$ cat src/rtl/best_mv_select_if.sv
// rtl/best_mv_select_if.sv - candidate SAD input and best-MV result bundle for best_mv_select
interface best_mv_select_if #(
    parameter int NUM_PART = 8,
    parameter int SAD_W    = 16,
    parameter int CNT_W    = 7,
    parameter int MV_W     = 8
);
    logic                      start;
    logic                      sad_valid;
    logic                      sad_last;
    logic [NUM_PART*SAD_W-1:0] sad_in;
    logic [CNT_W-1:0]          search_column_count;
    logic [CNT_W-1:0]          search_row_count;
    logic                      busy;
    logic                      done;
    logic                      result_valid;
    logic [NUM_PART*SAD_W-1:0] best_sad;
    logic [NUM_PART*MV_W-1:0]  best_mv_x;
    logic [NUM_PART*MV_W-1:0]  best_mv_y;

    modport master (
        output start, sad_valid, sad_last, sad_in, search_column_count, search_row_count,
        input  busy, done, result_valid, best_sad, best_mv_x, best_mv_y
    );

    modport slave (
        input  start, sad_valid, sad_last, sad_in, search_column_count, search_row_count,
        output busy, done, result_valid, best_sad, best_mv_x, best_mv_y
    );
endinterface

$ cat src/rtl/best_mv_select.sv
// rtl/best_mv_select.sv - per-partition minimum SAD / motion vector tracker for one CU search window
module best_mv_select #(
    parameter int NUM_PART     = 8,
    parameter int SAD_W        = 16,
    parameter int CNT_W        = 7,
    parameter int MV_W         = 8,
    parameter int SEARCH_RANGE = 32
) (
    input logic             clk,
    input logic             rst,
    best_mv_select_if.slave bus
);
    typedef enum logic [1:0] {S_IDLE, S_SEARCH, S_FLUSH, S_DONE} state_t;

    state_t                    r_state;
    state_t                    w_next;
    logic                      r_s1_valid;
    logic                      r_first;
    logic                      r_result_valid;
    logic [NUM_PART*SAD_W-1:0] r_s1_sad;
    logic [CNT_W-1:0]          r_s1_col;
    logic [CNT_W-1:0]          r_s1_row;
    logic [SAD_W-1:0]          r_best_sad  [NUM_PART];
    logic [MV_W-1:0]           r_best_mv_x [NUM_PART];
    logic [MV_W-1:0]           r_best_mv_y [NUM_PART];
    logic [MV_W-1:0]           w_mv_x;
    logic [MV_W-1:0]           w_mv_y;
    logic                      w_accept;

    // start wins over a candidate presented in the same cycle
    assign w_accept = (r_state == S_SEARCH) && bus.sad_valid && !bus.start;
    assign w_mv_x   = MV_W'((MV_W+1)'(r_s1_col) - (MV_W+1)'(SEARCH_RANGE));
    assign w_mv_y   = MV_W'((MV_W+1)'(r_s1_row) - (MV_W+1)'(SEARCH_RANGE));

    always_comb begin
        w_next = r_state;
        if (bus.start) begin
            w_next = S_SEARCH;
        end else begin
            case (r_state)
                S_IDLE:   w_next = S_IDLE;
                S_SEARCH: if (bus.sad_valid && bus.sad_last) w_next = S_FLUSH;
                S_FLUSH:  w_next = S_DONE;
                S_DONE:   w_next = S_IDLE;
                default:  w_next = S_IDLE;
            endcase
        end
    end

    always_ff @(posedge clk or posedge rst) begin
        if (rst) begin
            r_state        <= S_IDLE;
            r_s1_valid     <= 1'b0;
            r_s1_sad       <= '0;
            r_s1_col       <= '0;
            r_s1_row       <= '0;
            r_result_valid <= 1'b0;
        end else begin
            r_state    <= w_next;
            r_s1_valid <= w_accept;
            if (w_accept) begin
                r_s1_sad <= bus.sad_in;
                r_s1_col <= bus.search_column_count;
                r_s1_row <= bus.search_row_count;
            end
            if (bus.start)
                r_result_valid <= 1'b0;
            else if (r_state == S_FLUSH)
                r_result_valid <= 1'b1;
        end
    end

    // Strict less-than keeps the raster-first candidate on ties
    always_ff @(posedge clk or posedge rst) begin
        if (rst) begin
            r_first <= 1'b0;
            for (int p = 0; p < NUM_PART; p++) begin
                r_best_sad[p]  <= '1;
                r_best_mv_x[p] <= '0;
                r_best_mv_y[p] <= '0;
            end
        end else if (bus.start) begin
            r_first <= 1'b1;
            for (int p = 0; p < NUM_PART; p++) begin
                r_best_sad[p]  <= '1;
                r_best_mv_x[p] <= '0;
                r_best_mv_y[p] <= '0;
            end
        end else if (r_s1_valid) begin
            r_first <= 1'b0;
            for (int p = 0; p < NUM_PART; p++) begin
                if (r_first || (r_s1_sad[p*SAD_W +: SAD_W] < r_best_sad[p])) begin
                    r_best_sad[p]  <= r_s1_sad[p*SAD_W +: SAD_W];
                    r_best_mv_x[p] <= w_mv_x;
                    r_best_mv_y[p] <= w_mv_y;
                end
            end
        end
    end

    assign bus.busy         = (r_state == S_SEARCH) || (r_state == S_FLUSH);
    assign bus.done         = (r_state == S_DONE);
    assign bus.result_valid = r_result_valid;

    for (genvar g = 0; g < NUM_PART; g++) begin : g_lane
        assign bus.best_sad[g*SAD_W +: SAD_W] = r_best_sad[g];
        assign bus.best_mv_x[g*MV_W +: MV_W]  = r_best_mv_x[g];
        assign bus.best_mv_y[g*MV_W +: MV_W]  = r_best_mv_y[g];
    end
endmodule

$ cat src/flat_wrapper.sv
// flat-port wrapper written by rule: the top's interface ports become plain ports
module best_mv_select_flat 
#(
    parameter int NUM_PART     = 8,
    parameter int SAD_W        = 16,
    parameter int CNT_W        = 7,
    parameter int MV_W         = 8,
    parameter int SEARCH_RANGE = 32
)
  (clk, rst, bus_start, bus_sad_valid, bus_sad_last, bus_sad_in, bus_search_column_count, bus_search_row_count, bus_busy, bus_done, bus_result_valid, bus_best_sad, bus_best_mv_x, bus_best_mv_y);
  best_mv_select_if #(.NUM_PART(NUM_PART), .SAD_W(SAD_W), .CNT_W(CNT_W), .MV_W(MV_W)) bus_i ();
  input logic clk;
  input logic rst;
  input wire logic [$bits(bus_i.start)-1:0] bus_start;
  input wire logic [$bits(bus_i.sad_valid)-1:0] bus_sad_valid;
  input wire logic [$bits(bus_i.sad_last)-1:0] bus_sad_last;
  input wire logic [$bits(bus_i.sad_in)-1:0] bus_sad_in;
  input wire logic [$bits(bus_i.search_column_count)-1:0] bus_search_column_count;
  input wire logic [$bits(bus_i.search_row_count)-1:0] bus_search_row_count;
  output wire logic [$bits(bus_i.busy)-1:0] bus_busy;
  output wire logic [$bits(bus_i.done)-1:0] bus_done;
  output wire logic [$bits(bus_i.result_valid)-1:0] bus_result_valid;
  output wire logic [$bits(bus_i.best_sad)-1:0] bus_best_sad;
  output wire logic [$bits(bus_i.best_mv_x)-1:0] bus_best_mv_x;
  output wire logic [$bits(bus_i.best_mv_y)-1:0] bus_best_mv_y;
  assign bus_i.start = bus_start;
  assign bus_i.sad_valid = bus_sad_valid;
  assign bus_i.sad_last = bus_sad_last;
  assign bus_i.sad_in = bus_sad_in;
  assign bus_i.search_column_count = bus_search_column_count;
  assign bus_i.search_row_count = bus_search_row_count;
  assign bus_busy = bus_i.busy;
  assign bus_done = bus_i.done;
  assign bus_result_valid = bus_i.result_valid;
  assign bus_best_sad = bus_i.best_sad;
  assign bus_best_mv_x = bus_i.best_mv_x;
  assign bus_best_mv_y = bus_i.best_mv_y;
  best_mv_select #(.NUM_PART(NUM_PART), .SAD_W(SAD_W), .CNT_W(CNT_W), .MV_W(MV_W), .SEARCH_RANGE(SEARCH_RANGE)) u_core (.clk(clk), .rst(rst), .bus(bus_i));
endmodule
$ cat config.mk
export PLATFORM = ihp-sg13g2
export DESIGN_NAME = best_mv_select_flat
export DESIGN_NICKNAME = d
export VERILOG_FILES = /design/src/rtl/best_mv_select_if.sv /design/src/rtl/best_mv_select.sv /design/src/flat_wrapper.sv
export SDC_FILE = /design/constraint.sdc
export NUM_CORES = 1
export LEC_CHECK = 0
export ABC_CLOCK_PERIOD_IN_PS = 9600
export BUFFER_PORTS_ARGS = -buffer_cell sg13g2_buf_4
export CORE_ASPECT_RATIO = 1.4
export CORE_MARGIN = 25
export CORE_UTILIZATION = 56
export DETAILED_ROUTE_END_ITERATION = 10
export GPL_ROUTABILITY_DRIVEN = 1
export PLACE_DENSITY_LB_ADDON = 0.25
export SYNTH_ARGS = -nofsm -noshare
export SYNTH_HDL_FRONTEND = slang
export SYNTH_SLANG_ARGS = --single-unit
$ cat constraint.sdc
create_clock -name clk -period 9.6 [get_ports clk]
set_input_delay 0.48 -clock clk [delete_from_list [all_inputs] [get_ports clk]]
set_output_delay 0.48 -clock clk [all_outputs]
set_load 0.02 [all_outputs]
==> results of run 1 <==
## worst max-delay path by stage
stage | from | endpoint | slack (ns) | cells past startpoint
finish | u_core.r_state[1] | u_core.r_s1_row[3] | 6.89 | 9
global route | u_core.r_state[1] | u_core.r_s1_col[5] | 6.64 | 9
CTS | u_core.r_state[1] | u_core.r_s1_row[2] | 6.87 | 9
detailed placement | bus_sad_valid | u_core.r_s1_row[3] | 6.63 | 10
global placement | bus_sad_valid | u_core.r_s1_row[1] | 6.73 | 10
floorplan | rst | u_core.bus.best_mv_x[0] | 2.13 | 1
## worst min-delay path: cells and delay by family (launching register included)
family	cells	cell delay, ns
AOI/OAI and AO/OA	1	0.04
DFF	1	0.18
and+or+nand+nor	1	0.04
## layer usage
layer   track usage, %  routed length (um)  up-vias
Metal1               -                   -     7386
Metal2           28.29               41700     6821
Metal3           17.76               35810      390
Metal4          0.2768                2715        2
Metal5               0                   7        -
## layout make-up
| cell class | instances | share of cell area, % |
|---|---|---|
| multi-input combinational | 1070 | 28.96 |
| inverter | 174 | 2.318 |
| sequential | 403 | 45.53 |
| clock buffer | 66 | 6.905 |
| timing repair buffer | 568 | 16.29 |
## cell families (layout without fill, tap and decap cells)
logic type	after synthesis	after routing	share of synthesized area, %
compound gates	344	344	10.05
xor+xnor	28	28	1.147
buf+inv	362	808	8.872
flops	403	403	55.71
mux	285	285	14.59
simple gates	413	413	9.640
## report_power, final
group | switching, mW | internal, mW
Clock | 0.495 | 0.998
Sequential | 0.214 | 2.72
Combinational | 0.505 | 0.528
Total | 1.21 | 4.25
## through the flow
stage / total power [mW] / cell area (um2)
after floorplan: 3.623 / 35440
after global placement: 3.956 / 40370
after detailed placement: 3.983 / 40370
after CTS: 5.472 / 43360
after global routing: 5.635 / 43360
final: 5.460 / 43360
## layout by cell type (no fill, tap or decap), types with 2 or more instances in the layout
cell      Yosys  routed
buf_16        8      66
nor4_1        6       6
inv_1       163     163
nor2_1      161     161
xor2_1       18      18
dfrbpq_1    403     403
or2_1        16      16
and4_1        2       2
mux2_1      285     285
inv_4         3       3
nand3_1      20      20
nand2_2       2       2
buf_4        15     405
and3_1        2       2
nor2b_1      13      13
xnor2_1      10      10
inv_2         7       7
nand2_1     104     104
a21oi_1      65      65
nor3_1       19      19
a22oi_1      39      39
a21o_1       21      21
or3_1         4       4
nand4_1       6       6
and3_2        2       2
and2_1       25      25
buf_1       118     163
a221oi_1     52      52
nand2b_1      9       9
o21ai_1     165     165
nor2_2        3       3
nand3b_1     14      14
## registers in the layout, summed over array words and instances (netlist names)
signal,flops
u_core.bus.best_sad,128
u_core.r_s1_sad,128
u_core.bus.best_mv_x,64
u_core.bus.best_mv_y,64
u_core.r_s1_col,7
u_core.r_s1_row,7
u_core.r_state,2
u_core.bus.result_valid,1
u_core.r_first,1
u_core.r_s1_valid,1
==> flow_summary.json, run 1 <==
{
  "status": "completed",
  "initial_core_util_pct": 56.66,
  "crit_slowest_cell": "nor3_1",
  "r2r_cells": 9,
  "leakagePower_nw": 1566,
  "critical_path_class": "reg2reg",
  "root_buffer": "buf_16",
  "num_vias": 14600,
  "dieArea_mm2": 0.09130,
  "register_area_mm2": 0.01974,
  "grt_pass1_vias": 15140,
  "hold_buffers": 0,
  "ys_seq_elements": 403,
  "grt_max_degree": 9,
  "crit_path_end_kind": "register",
  "numClockSinks": 403,
  "r2r_setup_slack_ns": 6.89,
  "ys_seq_area_share_pct": 55.71,
  "ant_nets": 0,
  "hold_path.class": "reg2reg",
  "pre_cts_ws_ns": 6.633,
  "finalNonFillerCells": 2281,
  "synthFlopType": "dfrbpq_1",
  "tns_ns": 0,
  "worst_pin_slew_ns": 0.7490,
  "final_max_slew_viol_count": 0,
  "rsz0062_at_grt": "no",
  "place_congestion": 0.5752,
  "setup_viol": 0,
  "synth_top_area_share_pct": 55.71,
  "fin_crit_sh_pct": 28.26,
  "die_y_um": 347.7,
  "synth_area_mm2": 0.03544,
  "path_cells": "nand2b_1 -> nor3_1 -> buf_1 -> buf_1 -> buf_1 -> buf_1 -> buf_1 -> buf_1 -> mux2_1",
  "slowest_delay_ns": 0.54,
  "syn-num-nets": 1982,
  "fin_util_pct": 69.31,
  "wirelength_um": 80240,
  "io_buffers": 405,
  "reg2reg_from": "u_core.r_state[1]",
  "ys.warnings.count": 1,
  "worstReg2RegEnd": "u_core.r_s1_row[3]",
  "max-slew-margin-rel_pct": 70.13,
  "antenna_found_initial": 0,
  "holdPathEnd": "u_core.bus.best_mv_x[12]",
  "worstHoldStart": "u_core.bus.best_mv_x[12]",
  "p_per_area_mw_per_mm2": 125.9,
  "nWellTaps": 0,
  "vias_per_cell": 6.400,
  "ctsResizeCount": 0,
  "design.portCount": 406,
  "synthToLayoutAreaGrowth_pct": 22.34,
  "cts_tree": "built",
  "yosysTopAreaCell": "dfrbpq_1",
  "numCtsBuffers": 60,
  "drive_above_1_share_pct": 21.74,
  "cp_max_fo": 8,
  "max-vdd-ir-drop_uv": 2147,
  "ctsHtreeMaxLevel": 3,
  "maxCapViolations": 0,
  "diodes": 0,
  "placed_cells": 2215,
  "clock_skew_ns": 0.009752,
  "cts_buffer_depth": 3,
  "crit_arrival_ns": 2.87,
  "whs_ns": 0.2918,
  "multiInputGateArea_mm2": 0.01256,
  "fmax_ghz": 0.3687,
  "drc_errors": 0,
  "crit_top_cell": "buf_1",
  "synthCells": 1835,
  "cts_setup_buffers": 0,
  "ys_top_cells_by_area": "dfrbpq_1 (56%), mux2_1 (15%), o21ai_1 (4.2%)",
  "synth_most_common_cell": "dfrbpq_1",
  "syn_avg_cell_area_um2": 19.31,
  "grt_usage_pct": 11.32,
  "dr.pass1.iters": 5,
  "hold_viol": 0,
  "crit_path_start_kind": "register",
  "synthTopCellsByCount": "dfrbpq_1 (403), mux2_1 (285), o21ai_1 (165)",
  "worstHoldPathCells": 2,
  "period_needed_ns": 2.713,
  "timing.critical_path.buf_inv": 6,
  "drv_fanout": 0,
  "die_x_um": 262.6,
  "rows": 78,
  "cp.required_ns": 9.76,
  "first_iter_violations": 1075,
  "wl_per_cell_um": 35.18,
  "coreArea_mm2": 0.06255,
  "post-dp-hpwl_um": 64480,
  "synth_cell_types": 42,
  "cp_top_family": "buffers and inverters",
  "fin_nets": 2424,
  "overflow": 0,
  "post-route-worst-setup-slack_ns": 6.887,
  "cts.clk_slew.worst_paths_ns": 0.03,
  "clkLatencyLatePin_ns": 0.28,
  "grt_pass1_wl_um": 119000,
  "nFillCells": 2725
}
No activity file was read; power rests on OpenSTA's default activity.
==> run 2, diff against run 1 <==
--- a/config.mk
+++ b/config.mk
@@ -5,11 +5,12 @@
 export SDC_FILE = /design/constraint.sdc
 export NUM_CORES = 1
 export LEC_CHECK = 0
-export ABC_CLOCK_PERIOD_IN_PS = 9600
+export ABC_AREA = 1
+export ABC_CLOCK_PERIOD_IN_PS = 2800
 export BUFFER_PORTS_ARGS = -buffer_cell sg13g2_buf_4
 export CORE_ASPECT_RATIO = 1.4
 export CORE_MARGIN = 25
-export CORE_UTILIZATION = 56
+export CORE_UTILIZATION = 57
 export DETAILED_ROUTE_END_ITERATION = 10
 export GPL_ROUTABILITY_DRIVEN = 1
 export PLACE_DENSITY_LB_ADDON = 0.25
==> constraint.sdc (replaced) <==
create_clock -name clk -period 2.8 [get_ports clk]
set_input_delay 0.14 -clock clk [delete_from_list [all_inputs] [get_ports clk]]
set_output_delay 0.14 -clock clk [all_outputs]
set_load 0.02 [all_outputs]
==> run 2 against run 1 <==
Final cell count rose by 34%. Total power rose to 3.5 times the previous value. Die area is 6.8% higher. Via count up 21%. First-iteration DRC count is 7.3% lower. Register-to-register slack got worse by 6.1 ns. Clock-buffer cell count is the same. Worst hold slack got worse by 0.25 ns. Clock power grew to 3.4 times the previous value. Cell area grew 11%. Critical path type unchanged. Non-clock buffer count rose by 174. Critical path depth is the same.
==> flow_summary.json, run 2 <==
{
  "num_vias": 17650,
  "die_x_um": 271.2,
  "final_area_mm2": 0.04826,
  "p_int_mw": 14.57,
  "diodes": 0,
  "grt_pass1_wl_um": 134100,
  "vias_per_cell": 5.759,
  "cp.required_ns": 2.94,
  "whs_ns": 0.03887,
  "cts.clk_slew.worst_paths_ns": 0.03,
  "metal3_wirelength_um": 43470,
  "worst_pin_slew_ns": 0.8362,
  "place_area_mm2": 0.04388,
  "root_buffer": "buf_16",
  "hold_viol": 0,
  "antenna_found_initial": 0,
  "seqPwrFrac_pct": 52.9,
  "design.portCount": 406,
  "drc_errors": 0,
  "drv_fanout": 0,
  "critical_path_class": "reg2reg",
  "clkPwrFrac_pct": 26.8,
  "post-dp-hpwl_um": 71160,
  "register_area_mm2": 0.01974,
  "final_max_slew_viol_count": 0,
  "p_per_area_mw_per_mm2": 397.2,
  "tns_ns": 0,
  "clkLatencyLatePin_ns": 0.29,
  "max-vdd-ir-drop_uv": 11420,
  "ctsHtreeMaxLevel": 3,
  "numCtsBuffers": 60,
  "coreArea_mm2": 0.06746,
  "grt_pass1_vias": 18310,
  "synth_top_area_share_pct": 50.57,
  "maxCapViolations": 0,
  "switching_share_pct": 24.02,
  "syn-num-nets": 2560,
  "pre_cts_ws_ns": 0.5952,
  "dieArea_mm2": 0.09754,
  "wirelength_um": 89870,
  "syn_avg_cell_area_um2": 16.18,
  "cts_buffer_depth": 3,
  "nFillCells": 2938,
  "yosysTopAreaCell": "dfrbpq_1",
  "io_buffers": 405,
  "setup_viol": 0,
  "ctsResizeCount": 0,
  "die_y_um": 359.7,
  "synthTopCellsByCount": "nand2_2 (487), dfrbpq_1 (403), nand2_1 (354)",
  "cts_tree": "built",
  "fin_crit_sh_pct": 71.42,
  "fmax_ghz": 0.5001,
  "rsz0062_at_grt": "no",
  "crit_path_start_kind": "register",
  "grt_usage_pct": 11.91,
  "wl_per_cell_um": 29.32,
  "synthToLayoutAreaGrowth_pct": 23.62,
  "synth_cell_types": 33,
  "drive_above_1_share_pct": 33.96,
  "max-slew-margin-rel_pct": 66.65,
  "initial_core_util_pct": 57.88,
  "grt_max_degree": 9,
  "synthCells": 2413,
  "ant_nets": 0,
  "ys_seq_elements": 403,
  "synth_area_mm2": 0.03904,
  "synthFlopType": "dfrbpq_1",
  "ys_top_cells_by_area": "dfrbpq_1 (51%), nand2_2 (14%), nand2_1 (6.6%)",
  "place_congestion": 0.5937,
  "crit_arrival_ns": 2.14,
  "wl_metal2_um": 44320,
  "power.total_mw": 19.17,
  "multiInputGateArea_mm2": 0.01483,
  "leakagePower_nw": 1626,
  "fin_nets": 3208,
  "ys.warnings.count": 1,
  "post-route-worst-setup-slack_ns": 0.8003,
  "numClockSinks": 403,
  "clock_skew_ns": 0.009450,
  "nWellTaps": 0,
  "ys_seq_area_share_pct": 50.57,
  "rows": 81,
  "final_common_cell": "nand2_2",
  "route.metal4.wl_um": 2013,
  "synth_most_common_cell": "nand2_2",
  "hold_path.class": "in2reg",
  "crit_path_end_kind": "register",
  "combPwrFrac_pct": 20.3,
  "mostFrequentLayoutCells": "nand2_2 (487), buf_4 (405), dfrbpq_1 (403)",
  "status": "completed",
  "period_needed_ns": 2.000,
  "dr.pass1.iters": 5,
  "overflow": 0,
  "cp_max_fo": 8,
  "first_iter_violations": 997,
  "p_sw_mw": 4.605
}
==> run 2: kinds of logic (layout without fill, tap and decap cells) <==
| logic type | after synthesis | after routing | synth area share, % |
|---|---|---|---|
| buffers and inverters | 428 | 1080 | 11.45 |
| muxes | 36 | 36 | 1.673 |
| DFF | 403 | 403 | 50.57 |
| AOI/OAI and AO/OA | 210 | 210 | 5.077 |
| xor gates and xnor gates | 1 | 1 | 0.03718 |
| and+or+nand+nor | 1335 | 1335 | 31.19 |
==> run 2: layout make-up <==
| cell class | count | area share, % |
|---|---|---|
| sequential | 403 | 40.90 |
| multi-input combinational | 1582 | 30.72 |
| timing repair buffer | 742 | 18.92 |
| clock buffer | 66 | 6.203 |
| inverter | 272 | 3.252 |
==> run 2: worst paths after layout <==
kind | startpoint | endpoint | slack (ns) | depth (start not counted)
worst max register to register | u_core.r_state[0] | u_core.r_s1_sad[94] | 0.80 | 9
max in group asynchronous | rst | u_core.bus.best_mv_y[42] | 1.76 | 6
min in group asynchronous | rst | u_core.bus.best_mv_x[57] | 0.26 | 3
worst min register to register | u_core.bus.best_sad[58] | u_core.bus.best_sad[58] | 0.29 | 2
worst min-delay path | bus_sad_in[69] | u_core.r_s1_sad[69] | 0.04 | 3
worst max-delay path | u_core.r_state[0] | u_core.r_s1_sad[94] | 0.80 | 9
==> run 2: stage by stage <==
step                      util, %  instances
after floorplan                 -       2413
after CTS                   71.48       3062
after global routing        71.55       3065
final                       71.55       3065
after detailed placement    65.05       2914
after global placement      65.05       2914
==> run 2: critical path, stage by stage (launching register included) <==
cell and delay [ns]:
dfrbpq_1 0.19, inv_1 0.04, nor2_1 0.09, nand2_1 0.09
nor2b_1 0.64, buf_2 0.30, buf_1 0.17, buf_1 0.20
nand2_1 0.09, o21ai_1 0.05
==> run 2: power groups by stage <==
stage	sequential, mW	combinational (mW)	clock (mW)
2_1_floorplan	10.1	2.32	0
3_3_place_gp	10.1	3.72	0
3_5_place_dp	10.2	3.81	0
4_1_cts	10.1	3.91	5.16
5_1_grt	10.2	4.25	5.36
6_report	10.1	3.90	5.14
==> run 2: what timing repair did <==
item | in CTS | in global routing
hold buffers | 82 | 3
endpoints found under the setup margin | 0 | 0
setup buffers | 0 | 0
hold endpoints to repair | 82 | 3
==> run 2: metal layers <==
metal   track usage (%)  part of all wire (%)  up-vias
Metal4           0.1730                   2.2        4
Metal3            20.42                    48      337
Metal1                -                     -     9194
Metal2            27.74                    49     8115
Metal5                0                 0.072        -
==> run 3, diff against run 2 <==
--- a/config.mk
+++ b/config.mk
@@ -6,7 +6,7 @@
 export NUM_CORES = 1
 export LEC_CHECK = 0
 export ABC_AREA = 1
-export ABC_CLOCK_PERIOD_IN_PS = 2800
+export ABC_CLOCK_PERIOD_IN_PS = 2000
 export BUFFER_PORTS_ARGS = -buffer_cell sg13g2_buf_4
 export CORE_ASPECT_RATIO = 1.4
 export CORE_MARGIN = 25
==> constraint.sdc (replaced) <==
create_clock -name clk -period 2 [get_ports clk]
set_input_delay 0.1 -clock clk [delete_from_list [all_inputs] [get_ports clk]]
set_output_delay 0.1 -clock clk [all_outputs]
set_load 0.02 [all_outputs]
==> run 3 against run 2 <==
Non-clock buffer count rose by 81. Highest routed layer is now Metal4. Via count rose by 3.1%. Largest power group unchanged. Setup slack got worse by 0.57 ns. Sequential share of layout area fell by 1.0 points. Critical path type unchanged. Global-route usage rose by 0.55 points. Final cell count rose by 2.6%. Wire length rose by 4.3%.
==> flow_summary.json, run 3 (synthesized netlist as in run 2, its figures left out) <==
{
  "status": "completed",
  "switching_share_pct": 24.26,
  "drc_errors": 0,
  "mostFrequentLayoutCells": "nand2_2 (487), buf_4 (407), dfrbpq_1 (403)",
  "finalNonFillerCells": 3146,
  "p_int_mw": 20.48,
  "post-dp-hpwl_um": 72550,
  "final_common_cell": "nand2_2",
  "rows": 81,
  "max-vdd-ir-drop_uv": 12940,
  "hold_buffers": 141,
  "rsz0062_at_grt": "no",
  "wirelength_um": 93760,
  "crit_path_start_kind": "register",
  "crit_top_cell": "nand2_2",
  "final_max_slew_viol_count": 0,
  "p_sw_mw": 6.559,
  "cts.clk_slew.worst_paths_ns": 0.02,
  "drive_above_1_share_pct": 33.85,
  "clkPwrFrac_pct": 26.7,
  "setup_viol": 0,
  "coreArea_mm2": 0.06746,
  "antenna_found_initial": 0,
  "ctsHtreeMaxLevel": 3,
  "hold_path.class": "in2reg",
  "numClockSinks": 403,
  "grt_usage_pct": 12.46,
  "critical_path_class": "reg2reg",
  "nFillCells": 2837,
  "seqPwrFrac_pct": 52.5,
  "num_vias": 18190,
  "tns_ns": 0,
  "die_x_um": 271.2,
  "grt_max_degree": 9,
  "ant_nets": 0,
  "nWellTaps": 0,
  "maxCapViolations": 0,
  "slowest_delay_ns": 0.22,
  "overflow": 0,
  "cts_tree": "built",
  "p_per_area_mw_per_mm2": 546.1,
  "crit_path_end_kind": "register",
  "period_needed_ns": 1.769,
  "cp_max_fo": 8,
  "diodes": 0,
  "path_cells": "inv_2 -> nand2_2 -> o21ai_1 -> nand3_1 -> a21oi_2 -> o21ai_1 -> nand2_2 -> nand2b_2 -> nand2b_1 -> nand2_2 -> nand2_2 -> nand2_2 -> nand2_2 -> buf_1 -> buf_1 -> nand3_1 -> nand2_2",
  "timing.critical_path.buf_inv": 3,
  "numCtsBuffers": 60,
  "die_y_um": 359.7,
  "leakagePower_nw": 1577,
  "grt_pass1_vias": 18680,
  "combPwrFrac_pct": 20.8,
  "clkLatencyLatePin_ns": 0.29,
  "dieArea_mm2": 0.09754,
  "clock_skew_ns": 0.006579,
  "cp.required_ns": 2.17,
  "vias_per_cell": 5.782,
  "root_buffer": "buf_16",
  "ctsResizeCount": 0,
  "cp_top_family": "simple AND/OR/NAND/NOR gates",
  "fin_nets": 3289,
  "wl_per_cell_um": 29.80,
  "fin_crit_sh_pct": 88.44,
  "crit_slowest_cell": "buf_1",
  "fmax_ghz": 0.5653,
  "crit_arrival_ns": 1.94,
  "dr.pass1.iters": 4,
  "grt_pass1_wl_um": 140600,
  "hold_viol": 0,
  "worst_pin_slew_ns": 0.6341,
  "place_congestion": 0.5961,
  "io_buffers": 405,
  "fin_util_pct": 73.41,
  "max-slew-margin-rel_pct": 74.71,
  "cts_setup_buffers": 0,
  "placed_cells": 2938,
  "initial_core_util_pct": 57.88,
  "synthToLayoutAreaGrowth_pct": 26.83,
  "first_iter_violations": 1131,
  "design.portCount": 406,
  "cts_buffer_depth": 3,
  "drv_fanout": 0
}
run 3: cell types whose count changed in the layout (fill, tap and decap cells not counted), sizes merged:
cell         before  now
dlygate4sd3      85  142
buf             723  747
run 3: layer usage:
metal   vias up  track usage (%)  wire [um]
Metal2     8490            30.17      48090
Metal5        -                0          0
Metal1     9354                -          -
Metal4        0                0       1854
Metal3      346            20.61      43820
run 3: stage by stage:
step	instance area [um2]	total power [mW]	setup WS, ns	hold slack (ns)
final	49520	27.04	0.2311	0.04786
after global routing	49520	27.95	0.05915	0.01933
after CTS	49500	27.03	0.2509	0.003283
after detailed placement	44210	19.65	0.2792	0.2675
after global placement	44210	19.47	0.3218	0.2589
after floorplan	39060	17.41	0.6318	0.1994
run 3: layout make-up:
| cell class | count | area [um2] | area share [%] |
|---|---|---|---|
| flip-flops and latches | 403 | 19740 | 39.87 |
| multi-input cells | 1582 | 14830 | 29.95 |
| repair buffers | 823 | 10380 | 20.95 |
| clock buffers | 66 | 2994 | 6.046 |
| inverters | 272 | 1577 | 3.184 |
run 3: path summary, 6_finish.rpt:
check                                         from                        to  slack [ns]  cells past startpoint
max in group asynchronous                      rst       u_core.r_s1_sad[75]        0.80                      6
setup reg to reg           u_core.bus.best_sad[97]  u_core.bus.best_mv_x[54]        0.23                     17
setup / recovery           u_core.bus.best_sad[97]  u_core.bus.best_mv_x[54]        0.23                     17
min in group asynchronous                      rst       u_core.r_s1_sad[50]        0.43                      3
hold / removal                       bus_sad_valid         u_core.r_state[1]        0.05                      3
hold reg to reg                  u_core.r_s1_valid            u_core.r_first        0.28                      1
run 3: power by group through the flow:
stage | clock, mW | combinational (mW) | sequential [mW]
after global placement | 0 | 5.25 | 14.2
final | 7.22 | 5.61 | 14.2
after CTS | 7.22 | 5.61 | 14.2
after global routing | 7.49 | 6.11 | 14.4
after floorplan | 0 | 3.25 | 14.2
after detailed placement | 0 | 5.39 | 14.3
run 3: worst min-delay path: cells and delay by family:
kind                   cells  cell delay, ns
AOI/OAI and AO/OA          1            0.09
buffers and inverters      1            0.06
and+or+nand+nor            1            0.05
